The PDK used here is IHP SG13G2 with a modified .lib file: the timing, capacitance and power values were changed, while the .lef, .gds and wire RC files are unchanged. All results below are for the modified .lib, and differ from what the original PDK gives.

`src/rtl/fft_pkg.sv`:
```
// fft_pkg: shared state encoding and core array layout helper for the FFT frame sequencer.
package fft_pkg;

    typedef enum logic [1:0] {LOAD, COMPUTE, UNLOAD} seq_state_t;

    // Bit offset of element k in a packed {re, im} array whose components are ew bits wide.
    function automatic int elem_lo(input int k, input int ew);
        return 2 * k * ew;
    endfunction

endpackage

```
`src/rtl/fft_result_buffer.sv`:
```
// fft_result_buffer: N-entry capture register of packed complex results with an indexed read mux.
module fft_result_buffer
    import fft_pkg::*;
#(
    parameter int N  = 16,
    parameter int OW = 32,
    parameter int IW = $clog2(N)
) (
    input  logic              clk,
    input  logic              rst_n,
    input  logic              capture_i,
    input  logic [N*2*OW-1:0] data_i,
    input  logic [IW-1:0]     idx_i,
    output logic [OW-1:0]     re_o,
    output logic [OW-1:0]     im_o
);

    logic [N*2*OW-1:0] buf_q;

    always_ff @(posedge clk or negedge rst_n) begin
        if (!rst_n) buf_q <= '0;
        else if (capture_i) buf_q <= data_i;
    end

    assign {re_o, im_o} = buf_q[elem_lo(int'(idx_i), OW) +: 2*OW];

endmodule

```
`src/rtl/fft_frame_sequencer.sv`:
```
// fft_frame_sequencer: loads one frame into the combinational FFT core, waits SETTLE cycles,
// captures the result and streams it out in index order.
module fft_frame_sequencer
    import fft_pkg::*;
#(
    parameter int N      = 16,
    parameter int W      = 16,
    parameter int SETTLE = 2,
    parameter int IW     = $clog2(N)
) (
    input  logic                  clk,
    input  logic                  rst_n,
    input  logic                  flush,
    input  logic                  in_valid,
    output logic                  in_ready,
    input  logic [W-1:0]          in_re,
    input  logic [W-1:0]          in_im,
    input  logic                  in_inverse,
    output logic [N*2*W-1:0]      core_x,
    output logic                  core_sel,
    input  logic [N*2*(W+N)-1:0]  core_X,
    output logic                  out_valid,
    input  logic                  out_ready,
    output logic [W+N-1:0]        out_re,
    output logic [W+N-1:0]        out_im,
    output logic [IW-1:0]         out_index,
    output logic                  out_last,
    output logic                  busy
);

    localparam int SW = $clog2(SETTLE + 1);

    seq_state_t        state_q, state_d;
    logic [IW-1:0]     load_q, load_d, oidx_q, oidx_d;
    logic [SW-1:0]     settle_q, settle_d;
    logic              sel_q, sel_d;
    logic [N*2*W-1:0]  core_x_q;
    logic              ld_en, capture;

    always_ff @(posedge clk or negedge rst_n) begin
        if (!rst_n) begin
            state_q  <= LOAD;
            load_q   <= '0;
            oidx_q   <= '0;
            settle_q <= '0;
            sel_q    <= 1'b0;
            core_x_q <= '0;
        end else begin
            state_q  <= state_d;
            load_q   <= load_d;
            oidx_q   <= oidx_d;
            settle_q <= settle_d;
            sel_q    <= sel_d;
            if (ld_en) core_x_q[elem_lo(int'(load_q), W) +: 2*W] <= {in_re, in_im};
        end
    end

    always_comb begin
        state_d  = state_q;
        load_d   = load_q;
        oidx_d   = oidx_q;
        settle_d = settle_q;
        sel_d    = sel_q;
        ld_en    = 1'b0;
        capture  = 1'b0;
        // flush wins over any handshake in the same cycle
        if (flush) begin
            state_d  = LOAD;
            load_d   = '0;
            oidx_d   = '0;
            settle_d = '0;
            sel_d    = 1'b0;
        end else begin
            case (state_q)
                LOAD: if (in_valid) begin
                    ld_en  = 1'b1;
                    load_d = load_q + 1'b1;
                    sel_d  = (load_q == '0) ? in_inverse : sel_q;
                    if (load_q == IW'(N-1)) begin
                        state_d  = COMPUTE;
                        settle_d = '0;
                    end
                end
                COMPUTE: begin
                    settle_d = settle_q + 1'b1;
                    if (settle_q == SW'(SETTLE-1)) begin
                        capture = 1'b1;
                        state_d = UNLOAD;
                        oidx_d  = '0;
                    end
                end
                UNLOAD: if (out_ready) begin
                    oidx_d  = oidx_q + 1'b1;
                    state_d = (oidx_q == IW'(N-1)) ? LOAD : UNLOAD;
                end
                default: state_d = LOAD;
            endcase
        end
    end

    assign in_ready  = (state_q == LOAD);
    assign out_valid = (state_q == UNLOAD);
    assign busy      = (state_q != LOAD);
    assign out_index = oidx_q;
    assign out_last  = out_valid && (oidx_q == IW'(N-1));
    assign core_x    = core_x_q;
    assign core_sel  = sel_q;

    fft_result_buffer #(.N(N), .OW(W+N), .IW(IW)) u_buf (
        .clk       (clk),
        .rst_n     (rst_n),
        .capture_i (capture),
        .data_i    (core_X),
        .idx_i     (oidx_q),
        .re_o      (out_re),
        .im_o      (out_im)
    );

endmodule

```
`config.mk`:
```
export PLATFORM = ihp-sg13g2
export DESIGN_NAME = fft_frame_sequencer
export DESIGN_NICKNAME = d
export VERILOG_FILES = /design/src/rtl/fft_pkg.sv /design/src/rtl/fft_result_buffer.sv /design/src/rtl/fft_frame_sequencer.sv
export SDC_FILE = /design/constraint.sdc
export NUM_CORES = 2
export LEC_CHECK = 0
export ABC_AREA = 0
export BUFFER_PORTS_ARGS = -buffer_cell sg13g2_buf_2
export CAP_MARGIN = 25
export CELL_PAD_IN_SITES_DETAIL_PLACEMENT = 1
export CELL_PAD_IN_SITES_GLOBAL_PLACEMENT = 1
export CORE_AREA = 20 20 539 542
export DETAILED_ROUTE_END_ITERATION = 6
export DIE_AREA = 0 0 559 562
export LIB_FILES = /design/modified/sg13g2_stdcell_typ_1p20V_25C.lib
export PLACE_DENSITY = 0.91
export RECOVER_POWER = 25
export SLEW_MARGIN = 15
export SYNTH_ARGS = -nofsm -noshare
export SYNTH_HDL_FRONTEND = slang
export SYNTH_SLANG_ARGS = --single-unit
```
`constraint.sdc`:
```
create_clock -name clk -period 4 [get_ports clk]
set_clock_uncertainty 0.2 [all_clocks]
set_input_delay 1.2 -clock clk [delete_from_list [all_inputs] [get_ports clk]]
set_output_delay 1.2 -clock clk [all_outputs]
set_load 0.005 [all_outputs]
```
`ihp-sg13g2_excerpts/config.mk`:
```
# Some lines of ihp-sg13g2/config.mk
# The design's config.mk overrides what is set with ?=.
export DONT_USE_CELLS += \
sg13g2_lgcp_1 \
sg13g2_sighold \
sg13g2_slgcp_1 \
sg13g2_dfrbp_2
export IO_PLACER_V ?= Metal2
export IO_PLACER_H ?= Metal3
export CORE_MARGIN ?= 17.5
export PLACE_DENSITY ?= 0.65
export MIN_ROUTING_LAYER    ?= Metal2
export MAX_ROUTING_LAYER    ?= Metal5
```
`ihp-sg13g2_excerpts/tech.lef`:
```
# Some lines of ihp-sg13g2/lef/sg13g2_tech.lef
LAYER Metal1
  TYPE ROUTING ;
  DIRECTION HORIZONTAL ;
  PITCH 0.42 ;
  WIDTH 0.16 ;
END Metal1
LAYER Metal2
  TYPE ROUTING ;
  DIRECTION VERTICAL ;
  PITCH 0.48 ;
  WIDTH 0.20 ;
END Metal2
LAYER Metal3
  TYPE ROUTING ;
  DIRECTION HORIZONTAL ;
  PITCH 0.42 ;
  WIDTH 0.20 ;
END Metal3
LAYER Metal4
  TYPE ROUTING ;
  DIRECTION VERTICAL ;
  PITCH 0.48 ;
  WIDTH 0.20 ;
END Metal4
LAYER Metal5
  TYPE ROUTING ;
  DIRECTION HORIZONTAL ;
  PITCH 0.42 ;
  WIDTH 0.20 ;
END Metal5
# Some lines of ihp-sg13g2/lef/sg13g2_stdcell.lef
SITE CoreSite
  CLASS CORE ;
  SIZE 0.48 BY 3.78 ;
END CoreSite
```
`ihp-sg13g2_excerpts/setRC.tcl`:
```
# Some lines of ihp-sg13g2/setRC.tcl
# Resistance in kohm and capacitance in pF, per um of wire. Final timing uses extracted values instead.
set_layer_rc -layer Metal2 -resistance 2.53519E-03 -capacitance 1.69121E-04
set_layer_rc -layer Metal3 -resistance 1.54329E-03 -capacitance 1.82832E-04
set_layer_rc -layer Metal4 -resistance 6.31424E-04 -capacitance 1.66454E-04
set_layer_rc -layer Metal5 -resistance 6.84051E-04 -capacitance 8.57431E-05
set_wire_rc -signal -resistance 2.07259E-03 -capacitance 1.73072E-04
set_wire_rc -clock -resistance 2.48603E-03 -capacitance 1.44812E-04
```
`ihp-sg13g2_excerpts/modified/cells.lib`:
```
/* Modified .lib (not the original IHP SG13G2 values) */
/* Excerpt of the modified library that the flow read. It holds, for a selection of cell families,
   the type with the most instances after synthesis. Some cells of the worst setup path after
   synthesis are included. Delay tables are given for some arcs of that path, cut to the rows and
   columns near its slews and loads. Of an arc's conditions, only those that set its delay on the
   path are kept. The other tables are samples, cut to their first index points. Other cells,
   attributes and tables are omitted. */
/* /design/modified/sg13g2_stdcell_typ_1p20V_25C.lib (modified) */
library (sg13g2_stdcell_typ_1p20V_25C) {
  delay_model : table_lookup;
  capacitive_load_unit (1,pf);
  leakage_power_unit : "1pW";
  time_unit : "1ns";
  voltage_unit : "1V";
  input_threshold_pct_fall : 50;
  input_threshold_pct_rise : 50;
  nom_voltage : 1.2;
  output_threshold_pct_fall : 50;
  output_threshold_pct_rise : 50;
  slew_lower_threshold_pct_fall : 20;
  slew_lower_threshold_pct_rise : 20;
  slew_upper_threshold_pct_fall : 80;
  slew_upper_threshold_pct_rise : 80;
  power_lut_template (POWER_7x7ds1) {
    variable_1 : input_transition_time;
    variable_2 : total_output_net_capacitance;
  }
  lu_table_template (TIMING_DELAY_7x7ds1) {
    variable_1 : input_net_transition;
    variable_2 : total_output_net_capacitance;
  }
  power_lut_template (passive_POWER_7x1ds1) {
    variable_1 : input_transition_time;
  }
  cell (sg13g2_a21oi_1) {
    area : 9.072;
    cell_leakage_power : 95.0159;
    pin (Y) {
      direction : "output";
      function : "!((A1*A2)+B1)";
      max_capacitance : 0.3;
      timing () {
        related_pin : "A1";
        timing_sense : negative_unate;
        timing_type : combinational;
        cell_rise (TIMING_DELAY_7x7ds1) {
          index_1 ("0.0186, 0.0966");
          index_2 ("0.001, 0.0234, 0.039");
          values ( \
            "0.0318989, 0.121518, 0.18274", \
            "0.0494005, 0.14359, 0.205101" \
          );
        }
      }
    }
    pin (A1) {
      direction : "input";
      capacitance : 0.00415921;
      rise_capacitance : 0.00412057;
      fall_capacitance : 0.00419785;
    }
    pin (A2) {
      direction : "input";
      capacitance : 0.0042083;
      rise_capacitance : 0.00427223;
      fall_capacitance : 0.00414436;
    }
    pin (B1) {
      direction : "input";
      capacitance : 0.00397204;
      rise_capacitance : 0.00406934;
      fall_capacitance : 0.00387475;
    }
  }
  cell (sg13g2_and2_1) {
    area : 9.072;
    cell_leakage_power : 133.482;
    pin (X) {
      direction : "output";
      function : "(A*B)";
      max_capacitance : 0.3;
      timing () {
        related_pin : "A";
        timing_sense : positive_unate;
        timing_type : combinational;
        cell_rise (TIMING_DELAY_7x7ds1) {
          index_1 ("0.0186, 0.0966");
          index_2 ("0.001, 0.0234, 0.039");
          values ( \
            "0.0702754, 0.143187, 0.189512", \
            "0.104396, 0.17834, 0.224584" \
          );
        }
      }
    }
    pin (A) {
      direction : "input";
      capacitance : 0.00333075;
      rise_capacitance : 0.00333312;
      fall_capacitance : 0.00332837;
    }
    pin (B) {
      direction : "input";
      capacitance : 0.00332232;
      rise_capacitance : 0.00339224;
      fall_capacitance : 0.00325239;
    }
  }
  cell (sg13g2_buf_4) {
    area : 14.5152;
    pin (X) {
      direction : "output";
      function : "A";
      max_capacitance : 1.2;
      timing () {
        related_pin : "A";
        timing_sense : positive_unate;
        timing_type : combinational;
        cell_rise (TIMING_DELAY_7x7ds1) {
          index_1 ("0.0186, 0.0966, 0.174");
          index_2 ("0.001, 0.0936, 0.156, 0.2592");
          values ( \
            "0.0651937, 0.134754, 0.175254, 0.241333", \
            "0.103557, 0.174206, 0.214495, 0.280714", \
            "0.130703, 0.203627, 0.243761, 0.309735" \
          );
        }
      }
    }
    pin (A) {
      direction : "input";
      capacitance : 0.00403534;
      rise_capacitance : 0.00420653;
      fall_capacitance : 0.00386417;
    }
  }
  cell (sg13g2_buf_8) {
    area : 23.5872;
    cell_leakage_power : 1032.11;
    pin (X) {
      direction : "output";
      function : "A";
      max_capacitance : 2.4;
      timing () {
        related_pin : "A";
        timing_sense : positive_unate;
        timing_type : combinational;
        cell_rise (TIMING_DELAY_7x7ds1) {
          index_1 ("0.0186, 0.0966, 0.174");
          index_2 ("0.001, 0.1872");
          values ( \
            "0.0514008, 0.118414", \
            "0.0861842, 0.154279", \
            "0.108814, 0.178716" \
          );
        }
      }
      internal_power () {
        related_pin : "A";
        rise_power (POWER_7x7ds1) {
          index_1 ("0.0186, 0.0966, 0.174");
          index_2 ("0.001, 0.1872");
          values ( \
            "0.0380132, 0.0423607", \
            "0.0372644, 0.0402727", \
            "0.0377323, 0.0396431" \
          );
        }
      }
    }
    pin (A) {
      direction : "input";
      capacitance : 0.0093367;
      rise_capacitance : 0.00949265;
      fall_capacitance : 0.00918076;
    }
  }
  cell (sg13g2_dfrbpq_1) {
    area : 48.9888;
    cell_leakage_power : 612.619;
    pin (Q) {
      direction : "output";
      function : "IQ";
      max_capacitance : 0.3;
      timing () {
        related_pin : "CLK";
        timing_sense : non_unate;
        timing_type : rising_edge;
        cell_rise (TIMING_DELAY_7x7ds1) {
          index_1 ("0.0186, 0.0966, 0.174");
          index_2 ("0.001, 0.0234");
          values ( \
            "0.107855, 0.152874", \
            "0.133779, 0.179194", \
            "0.151491, 0.196822" \
          );
        }
      }
    }
    pin (CLK) {
      direction : "input";
      capacitance : 0.00362828;
      rise_capacitance : 0.00388985;
      fall_capacitance : 0.00332312;
      internal_power () {
        rise_power (passive_POWER_7x1ds1) {
          index_1 ("0.0186, 0.0966, 0.174");
          values ( \
            "0.0141399, 0.0136454, 0.0136792" \
          );
        }
      }
    }
    pin (D) {
      direction : "input";
      capacitance : 0.0018597;
      rise_capacitance : 0.00184648;
      fall_capacitance : 0.00187293;
    }
    pin (RESET_B) {
      direction : "input";
      capacitance : 0.00666352;
      rise_capacitance : 0.00667653;
      fall_capacitance : 0.00665268;
    }
    ff (IQ,IQN) {
      clear : "RESET_B'";
      clocked_on : "CLK";
      next_state : "D";
    }
  }
  cell (sg13g2_inv_1) {
    area : 5.4432;
    cell_leakage_power : 56.7029;
    pin (Y) {
      direction : "output";
      function : "!(A)";
      max_capacitance : 0.3;
      timing () {
        related_pin : "A";
        timing_sense : negative_unate;
        timing_type : combinational;
        cell_rise (TIMING_DELAY_7x7ds1) {
          index_1 ("0.0186, 0.0966");
          index_2 ("0.001, 0.0234");
          values ( \
            "0.0164518, 0.0679175", \
            "0.0318667, 0.101903" \
          );
        }
      }
    }
    pin (A) {
      direction : "input";
      capacitance : 0.00444455;
      rise_capacitance : 0.00452476;
      fall_capacitance : 0.00436435;
    }
  }
  cell (sg13g2_mux2_1) {
    area : 18.144;
    cell_leakage_power : 295.607;
    pin (X) {
      direction : "output";
      function : "(!S*A0)+(S*A1)";
      max_capacitance : 0.3;
      internal_power () {
        related_pin : "S";
        rise_power (POWER_7x7ds1) {
          index_1 ("0.0186, 0.0966, 0.174");
          index_2 ("0.001, 0.0234, 0.039");
          values ( \
            "0.00962138, 0.0100248, 0.010054", \
            "0.00952456, 0.00990753, 0.00996944", \
            "0.00949148, 0.00979941, 0.00986471" \
          );
        }
      }
    }
    pin (A0) {
      direction : "input";
      capacitance : 0.00325324;
      rise_capacitance : 0.00330292;
      fall_capacitance : 0.00320355;
    }
    pin (A1) {
      direction : "input";
      capacitance : 0.00337499;
      rise_capacitance : 0.00342447;
      fall_capacitance : 0.00332551;
    }
    pin (S) {
      direction : "input";
      capacitance : 0.00590886;
      rise_capacitance : 0.00596301;
      fall_capacitance : 0.00585472;
    }
  }
  cell (sg13g2_mux4_1) {
    area : 38.1024;
    pin (X) {
      direction : "output";
      function : "(A0*(!S0*!S1))+(A1*(S0*!S1))+(A2*(!S0*S1))+(A3*(S0*S1))";
      max_capacitance : 0.3;
      timing () {
        related_pin : "A3";
        timing_sense : positive_unate;
        timing_type : combinational;
        cell_fall (TIMING_DELAY_7x7ds1) {
          index_1 ("0.0186, 0.0966");
          index_2 ("0.001, 0.0234, 0.039");
          values ( \
            "0.156198, 0.229858, 0.266295", \
            "0.184027, 0.257559, 0.294231" \
          );
        }
      }
      timing () {
        related_pin : "S0";
        timing_sense : negative_unate;
        timing_type : combinational;
        when : "(A2 * !A3 * S1)";
        cell_fall (TIMING_DELAY_7x7ds1) {
          index_1 ("0.0186, 0.0966, 0.174, 0.3294");
          index_2 ("0.001, 0.0234, 0.039");
          values ( \
            "0.1773, 0.250959, 0.287565", \
            "0.213329, 0.28686, 0.323564", \
            "0.236313, 0.309764, 0.346069", \
            "0.270132, 0.343409, 0.379566" \
          );
        }
      }
    }
    pin (A0) {
      direction : "input";
      capacitance : 0.00325541;
      rise_capacitance : 0.00330628;
      fall_capacitance : 0.00320454;
    }
    pin (A1) {
      direction : "input";
      capacitance : 0.0032289;
      rise_capacitance : 0.00327664;
      fall_capacitance : 0.00318116;
    }
    pin (A2) {
      direction : "input";
      capacitance : 0.00325383;
      rise_capacitance : 0.00330268;
      fall_capacitance : 0.00320498;
    }
    pin (A3) {
      direction : "input";
      capacitance : 0.00332609;
      rise_capacitance : 0.00337357;
      fall_capacitance : 0.0032786;
    }
    pin (S0) {
      direction : "input";
      capacitance : 0.00965107;
      rise_capacitance : 0.0115019;
      fall_capacitance : 0.00780027;
    }
    pin (S1) {
      direction : "input";
      capacitance : 0.00587112;
      rise_capacitance : 0.00593576;
      fall_capacitance : 0.00580648;
    }
  }
  cell (sg13g2_nand2_1) {
    area : 7.2576;
    cell_leakage_power : 85.3079;
    pin (Y) {
      direction : "output";
      function : "!(A*B)";
      max_capacitance : 0.3;
      timing () {
        related_pin : "A";
        timing_sense : negative_unate;
        timing_type : combinational;
        cell_rise (TIMING_DELAY_7x7ds1) {
          index_1 ("0.0186, 0.0966");
          index_2 ("0.001, 0.0234");
          values ( \
            "0.0181744, 0.0694882", \
            "0.0349645, 0.10361" \
          );
        }
      }
    }
    pin (A) {
      direction : "input";
      capacitance : 0.00378057;
      rise_capacitance : 0.00383521;
      fall_capacitance : 0.00372593;
    }
    pin (B) {
      direction : "input";
      capacitance : 0.00390134;
      rise_capacitance : 0.0040558;
      fall_capacitance : 0.00374686;
    }
  }
  cell (sg13g2_nor2_1) {
    area : 7.2576;
    cell_leakage_power : 90.3866;
    pin (Y) {
      direction : "output";
      function : "!(A+B)";
      max_capacitance : 0.3;
      timing () {
        related_pin : "A";
        timing_sense : negative_unate;
        timing_type : combinational;
        cell_rise (TIMING_DELAY_7x7ds1) {
          index_1 ("0.0186, 0.0966, 0.174");
          index_2 ("0.001, 0.0234, 0.039");
          values ( \
            "0.0390115, 0.160813, 0.244307", \
            "0.0610179, 0.189757, 0.273533", \
            "0.0729752, 0.215012, 0.299856" \
          );
        }
      }
    }
    pin (A) {
      direction : "input";
      capacitance : 0.00307109;
      rise_capacitance : 0.0030423;
      fall_capacitance : 0.00309987;
    }
    pin (B) {
      direction : "input";
      capacitance : 0.00294825;
      rise_capacitance : 0.0030227;
      fall_capacitance : 0.00287379;
    }
  }
  cell (sg13g2_o21ai_1) {
    area : 9.072;
    cell_leakage_power : 154.501;
    pin (Y) {
      direction : "output";
      function : "!((A1+A2)*B1)";
      max_capacitance : 0.3;
      timing () {
        related_pin : "A1";
        timing_sense : negative_unate;
        timing_type : combinational;
        cell_rise (TIMING_DELAY_7x7ds1) {
          index_1 ("0.0186, 0.0966");
          index_2 ("0.001, 0.0234, 0.039");
          values ( \
            "0.0454522, 0.152066, 0.225069", \
            "0.0648368, 0.174102, 0.247297" \
          );
        }
      }
    }
    pin (A1) {
      direction : "input";
      capacitance : 0.00377614;
      rise_capacitance : 0.00387988;
      fall_capacitance : 0.00367239;
    }
    pin (A2) {
      direction : "input";
      capacitance : 0.00374147;
      rise_capacitance : 0.00395084;
      fall_capacitance : 0.0035321;
    }
    pin (B1) {
      direction : "input";
      capacitance : 0.00359479;
      rise_capacitance : 0.00369557;
      fall_capacitance : 0.003494;
    }
  }
  cell (sg13g2_or2_1) {
    area : 9.072;
    cell_leakage_power : 150.512;
    pin (X) {
      direction : "output";
      function : "(A+B)";
      max_capacitance : 0.3;
      timing () {
        related_pin : "A";
        timing_sense : positive_unate;
        timing_type : combinational;
        cell_rise (TIMING_DELAY_7x7ds1) {
          index_1 ("0.0186, 0.0966");
          index_2 ("0.001, 0.0234");
          values ( \
            "0.043966, 0.095426", \
            "0.0729537, 0.124822" \
          );
        }
      }
    }
    pin (A) {
      direction : "input";
      capacitance : 0.00259219;
      rise_capacitance : 0.00258227;
      fall_capacitance : 0.0026021;
    }
    pin (B) {
      direction : "input";
      capacitance : 0.00241198;
      rise_capacitance : 0.00246641;
      fall_capacitance : 0.00235753;
    }
  }
  cell (sg13g2_xor2_1) {
    area : 14.5152;
    cell_leakage_power : 166.335;
    pin (X) {
      direction : "output";
      function : "(A^B)";
      max_capacitance : 0.3;
      timing () {
        related_pin : "A";
        timing_sense : non_unate;
        timing_type : combinational;
        cell_rise (TIMING_DELAY_7x7ds1) {
          index_1 ("0.0186, 0.0966");
          index_2 ("0.001, 0.0234, 0.039");
          values ( \
            "0.0593135, 0.192574, 0.283843", \
            "0.088213, 0.226005, 0.317571" \
          );
        }
      }
    }
    pin (A) {
      direction : "input";
      capacitance : 0.00603253;
      rise_capacitance : 0.00610433;
      fall_capacitance : 0.00596072;
    }
    pin (B) {
      direction : "input";
      capacitance : 0.00539239;
      rise_capacitance : 0.00547761;
      fall_capacitance : 0.00530717;
    }
  }
}
```
(results with the modified .lib)
---- After elaboration in Yosys (flattened, before gate mapping) ----
Cells that the tools add are included.
word-level totals
  register bits after elaboration ......... 1549
  bits in latches ......................... 0
  RAM bits ................................ 0
  ROM bits ................................ 0
  input bits .............................. 1062
  logic and storage cells ................. 66
  memories ................................ 0
cells by class
  add/subtract/negate cells ............... 4
  multipliers ............................. 0
  div/mod/pow operators ................... 0
  magnitude comparators ................... 0
  equal/unequal tests ..................... 9
  shift-type cells ........................ 3
  multiplexer cells ....................... 29
  bitwise gates (word level) .............. 0
  reductions and logical operators ........ 14
operator list
  operator                                                                   number
  1024-bit by 11-bit variable part select with 64-bit output                 1
  512-bit bitwise mux                                                        1
  32-bit by 33-bit variable shift with 512-bit output, first input constant  1
  32-bit by 33-bit variable part select with 512-bit output                  1
  9-bit negation with 33-bit output                                          1
  4-bit two-way mux                                                          6
  2-bit two-way mux                                                          9
  1-bit two-way mux                                                          10
  3-bit AND reduction                                                        3
  4-bit by 1-bit adder with 4-bit output, second input constant              2
  4-bit equality test, second input constant                                 2
  4-bit case mux with 2 select lines                                         1
  2-bit nonzero test                                                         4
  3-bit by 2-bit != test with 1-bit output, second input constant            2
  3-bit != test, second input constant                                       2
  2-bit case mux with 3 select lines                                         1
  3-bit nonzero test                                                         2
  2-bit by 1-bit equality test with 1-bit output, second input constant      2
  4-bit zero test                                                            1
  2-bit case mux with 2 select lines                                         1
  4-bit AND reduction                                                        1
  2-bit by 1-bit adder with 2-bit output, second input constant              1
  2-bit equality test, second input constant                                 1
  2-bit zero test                                                            1
  2 further kinds                                                            2

---- Logic depth before layout (Yosys ltp) ----
  depth in word-level cells ............... 5
  depth in mapped cells ................... 11
  depth with buffers taken out ............ 5

---- Modules after synthesis ----
Synthesis repeated with hierarchy kept, for this count alone.
unflattened totals
  cells, all modules ...................... 4005
  area total of the unflattened synthesis .. 122732.0 um^2
by module, submodules not included
  module               times used  cells an instance  area an instance (um^2)
  fft_result_buffer    1           2703               84538.9
  fft_frame_sequencer  1           1302               38193.0

---- Worst setup path before layout ----
No wires, ideal clock.
  path kind ............................... register -> output
  start point ............................. register oidx_q[2] (netlist: out_index[2])
  end point ............................... output out_im[18]
  data arrival time ....................... 0.974 ns
  data required time ...................... 2.600 ns
  path slack .............................. 1.626 ns
  cell stages (with the launch flop) ...... 7
  path buffers ............................ 4
  cell sequence ........................... dfrbpq_1 -> buf_8 -> buf_4 -> buf_4 -> buf_4 -> mux4_1 -> mux4_1
between the ends
  longest elaborated chain between the ends .. 1
ends and longest elaborated chain
  element                                                     RTL line                   source
  start: declaration                                          fft_frame_sequencer.sv:34  logic [IW-1:0] load_q, load_d, oidx_q, oidx_d;
  start signal: assignment                                    fft_frame_sequencer.sv:51  oidx_q <= oidx_d;
  1024-bit by 11-bit variable part select with 64-bit output  fft_result_buffer.sv:25    assign {re_o, im_o} = buf_q[elem_lo(int'(idx_i), OW) +: 2*OW];
  end: declaration                                            fft_frame_sequencer.sv:25  output logic [W+N-1:0] out_im,
No other way between the ends.

---- Worst setup path in the final report ----
  start point ............................. register oidx_q[2] (netlist: out_index[2])
  end point ............................... output out_im[24]
Same word-level chain as after synthesis.

---- Use of the excerpt's cells after synthesis ----
cells by type
  cell type         number  total area (um^2)
  dfrbpq_1          1549    75883.7
  mux2_1            1542    27978.0
  o21ai_1           283     2567.4
  a21oi_1           212     1923.3
  nor2_1            162     1175.7
  nand2_1           157     1139.4
  buf_8             139     3278.6
  mux4_1            90      3429.2
  buf_4             64      929.0
  and2_1            43      390.1
  inv_1             26      141.5
  or2_1             20      181.4
  xor2_1            3       43.5
  other types (22)  690     7244.7
  all cells         4980    126305.7

---- Slew, load and delay along the worst setup path after synthesis ----
No wires, ideal clock.
launch
  path kind ............................... register -> output
  launch clock arrival .................... 0.0000 ns
arc by arc
  cell type  timing arc  edge in and out  input slew (ns)  output load (pF)  arc delay (ns)  arrival at the output (ns)
  dfrbpq_1   CLK->Q      rise->rise       0.0000           0.0145            0.1287          0.1287
  buf_8      A->X        rise->rise       0.0476           0.0229            0.0723          0.2010
  buf_4      A->X        rise->rise       0.0242           0.0422            0.0989          0.2999
  buf_4      A->X        rise->rise       0.0537           0.0346            0.1078          0.4077
  buf_4      A->X        rise->rise       0.0479           0.1150            0.1635          0.5712
  mux4_1     S0->X       rise->fall       0.1182           0.0033            0.2272          0.7984
  mux4_1     A3->X       fall->fall       0.0364           0.0050            0.1757          0.9741
end of the path
  data arrival time ....................... 0.9741 ns
  data required time ...................... 2.6000 ns
  path slack .............................. 1.6259 ns

(results with the modified .lib)
==> run summary <==
Critical path's largest stage delay: 0.49 ns
Top fanout value on the critical path: 8
Fillers: 15400
TritonCTS clock tree: built
Worst Path Required: 2.60 ns
Length of routed Metal4 wiring: 55200 µm
Largest net degree at the start of global routing: 17
Most common cell in the synthesized netlist: dfrbpq_1
Reported max-cap violation count: 0
Post-CTS Repair Setup Buffers: 0
Primary flip-flop cell chosen by synthesis mapping: dfrbpq_1
Inserted tap cell count: 0
Via count: 58600
Power Density: 302 nW/µm²
Count of unique library cells instantiated by Yosys: 35
Area delta synth->final: 19.9%
Post-placement cell count: 6967
Sinks on the clock net: 1549
Wire length the detailed router placed on Metal2: 241000 µm
Antenna violations before repair: 37
Maximum root-to-sink buffer count: 4
Slew Limit Fails: 0
All-Layer GR Usage: 19.4%
Final worst path period share: 93.9%
Inserted Clock Buffers: 243
Worst path cell trace: buf_8, buf_4, buf_4, buf_1, buf_1, a21oi_1, a221oi_1, a22oi_1, nand2_1, buf_2
Flip-flop and latch count after synthesis: 1549
Post-synthesis instance total: 4980
Vias in the first global route: 56300
Area leader, netlist: dfrbpq_1
Nets@finish: 8274
Synth area leaders: dfrbpq_1 (60%), mux2_1 (22%), mux4_1 (2.7%), buf_8 (2.6%), o21ai_1 (2.0%)
Number of port buffers: 1646
Top post-synthesis cells by count: dfrbpq_1 (1549), mux2_1 (1542), o21ai_1 (283)
Final non-filler cell total: 7231
First-pass GRT wire length: 645000 µm
Clock input transition at the sequential cells of the worst setup and hold paths: 0.03 ns
Lkg Pwr: 9210 nW
DRC violations left: 0
Max-fanout violation count: 1
Count of hold-fix buffers inserted at cts: 0
Detailed Route WL: 495000 µm
Detailed-routing iteration count for the pre-antenna-repair pass: 5
First-iteration detailed-routing DRC count: 6481
Worst Setup Path Type: reg2out
Total area of multi-input combinational cells: 43200 µm²
Clk Latency, worst-skew pair: 0.42 ns
WP data arrival: 2.36 ns
Per-instance average area after synthesis: 25.4 µm²
CTS HTree Levels: 5
Number of nets produced by synthesis: 6042
Routability cong.: 0.698
Outcome: complete, but fails checks
Core Footprint: 268000 µm²
Final critical-path required period: 3.76 ns
Post-route worst hold slack: 0.000691 ns
Average wire per standard cell: 68.4 µm
FMAX: 266 MHz
Fraction of final layout cells sized beyond drive strength 1: 27.3%
Die X: 559 µm
Failing checks: max-fanout violations
Total Die Area: 314000 µm²
Number of placement rows: 137
Crit path capture type: output pin
Detailed placer's ending HPWL: 380000 µm
Hold violation total from the final report: 0
Die height: 562 µm
DRT antenna net count: 0
Sequential cell area: 75900 µm²
Area share of the largest cell type after synthesis: 60.1%
Worst voltage drop across the vdd grid: 7.93 mV
Clock root buffer master: buf_16
Amount of wire on Metal3 after detailed routing: 195000 µm
Cell Area, Synth: 126000 µm²
Worst Max-Slew Pin Slew: 0.836 ns
Number of placed I/O pins: 1647
Total design power: 45.8 mW
Worst rel slew slack: 66.7%
Highest-delay cell along the critical path: a221oi_1
Via count normalized by instance count: 8.10
Worst Hold Class: reg2reg
Initial core utilization: 47.0%
Setup Viol. Count Final: 0
GRT Residual Overflow: 0
Sequential element share of the synthesized area: 60.1%
Critical Path Start Type: flip-flop
Total of warnings raised by yosys: 1
==> flip-flops by register name, indices dropped and copies added, names as in the netlist <==
| name | flops |
|---|---|
| core_x | 512 |
| state_q | 2 |
| u_buf.buf_q | 1024 |
| out_index | 4 |
| core_sel | 1 |
| settle_q | 2 |
| load_q | 4 |
==> metrics by stage <==
stage | utilization, % | setup TNS [ns] | worst slack [ns] | instance area [µm²]
2_1_floorplan | - | 0 | 1.63 | 126000
3_3_place_gp | 52.3 | 0 | 0.657 | 140000
3_5_place_dp | 52.3 | 0 | 0.642 | 140000
4_1_cts | 56.5 | 0 | 0.0270 | 152000
5_1_grt | 56.4 | -0.0000993 | -0.0000993 | 151000
6_report | 56.4 | 0 | 0.245 | 151000
==> final cells by class <==
cell class | instances | area share, %
Clock buffer | 246 | 7.35
Sequential cell | 1549 | 50.1
Antenna cell | 17 | 0.0611
Multi-Input combinational cell | 2938 | 28.5
Clock inverter | 1 | 0.00479
Inverter | 27 | 0.0982
Timing Repair Buffer | 2453 | 13.9
==> per-layer routing <==
metal | share of wire [%] | up-vias | global-route usage (%)
Metal1 | - | 23500 | -
Metal2 | 49 | 30600 | 47.5
Metal3 | 39 | 4285 | 27.2
Metal4 | 11 | 199 | 4.67
Metal5 | 0.69 | - | 0.334
==> power breakdown <==
group | switching, mW | internal (mW)
logic | 1.27 | 1.08
clock network | 5.72 | 9.22
registers | 0.478 | 28.0
==> placed cells by master, fill, tap and decap left out, drive strengths merged, types with 17 or more instances in the layout <==
cell,n
buf,2699
dfrbpq,1549
mux2,1542
o21ai,283
a21oi,212
nor2,170
nor2b,159
nand2,157
mux4,90
nand2b,71
a22oi,52
a221oi,49
nor3,44
and2,43
inv,28
or2,20
nand4,18
antennanp,17
==> worst paths after layout <==
path	start	to	slack, ns	cells past startpoint
setup reg to reg	state_q[1]$_DFFE_PN0P_	u_buf.buf_q[295]$_DFFE_PN0P_	1.48	8
setup / recovery	out_index[2]$_DFFE_PN0P_	out_im[24]	0.24	10
hold reg to reg	core_x[445]$_DFFE_PN0P_	core_x[445]$_DFFE_PN0P_	0.0007	2
hold / removal	core_x[445]$_DFFE_PN0P_	core_x[445]$_DFFE_PN0P_	0.0007	2
min in group asynchronous	rst_n	core_x[79]$_DFFE_PN0P_	1.40	2
max in group asynchronous	rst_n	u_buf.buf_q[606]$_DFFE_PN0P_	0.76	7
==> repair_timing <==
action	CTS	global route
setup endpoints to repair	0	5
hold endpoints to repair	0	0
gates resized for setup	0	6
==> cells by family (layout without fill, tap and decap cells) <==
logic type | count (synthesis) | after routing | synth area share, %
mux | 1632 | 1632 | 24.9
flops | 1549 | 1549 | 60.1
other cells | 0 | 17 | 0
buf+inv | 493 | 2727 | 5.71
xor+xnor | 4 | 4 | 0.0460
simple gates | 704 | 704 | 4.72
compound gates | 598 | 598 | 4.59
==> worst max-delay path: cells and delay by family, from the launching register on <==
family          cells  cell delay [ns]
buf+inv             6             0.87
compound gates      3             0.76
simple gates        1             0.09
flops               1             0.22
No activity file was read; power rests on OpenSTA's default activity.
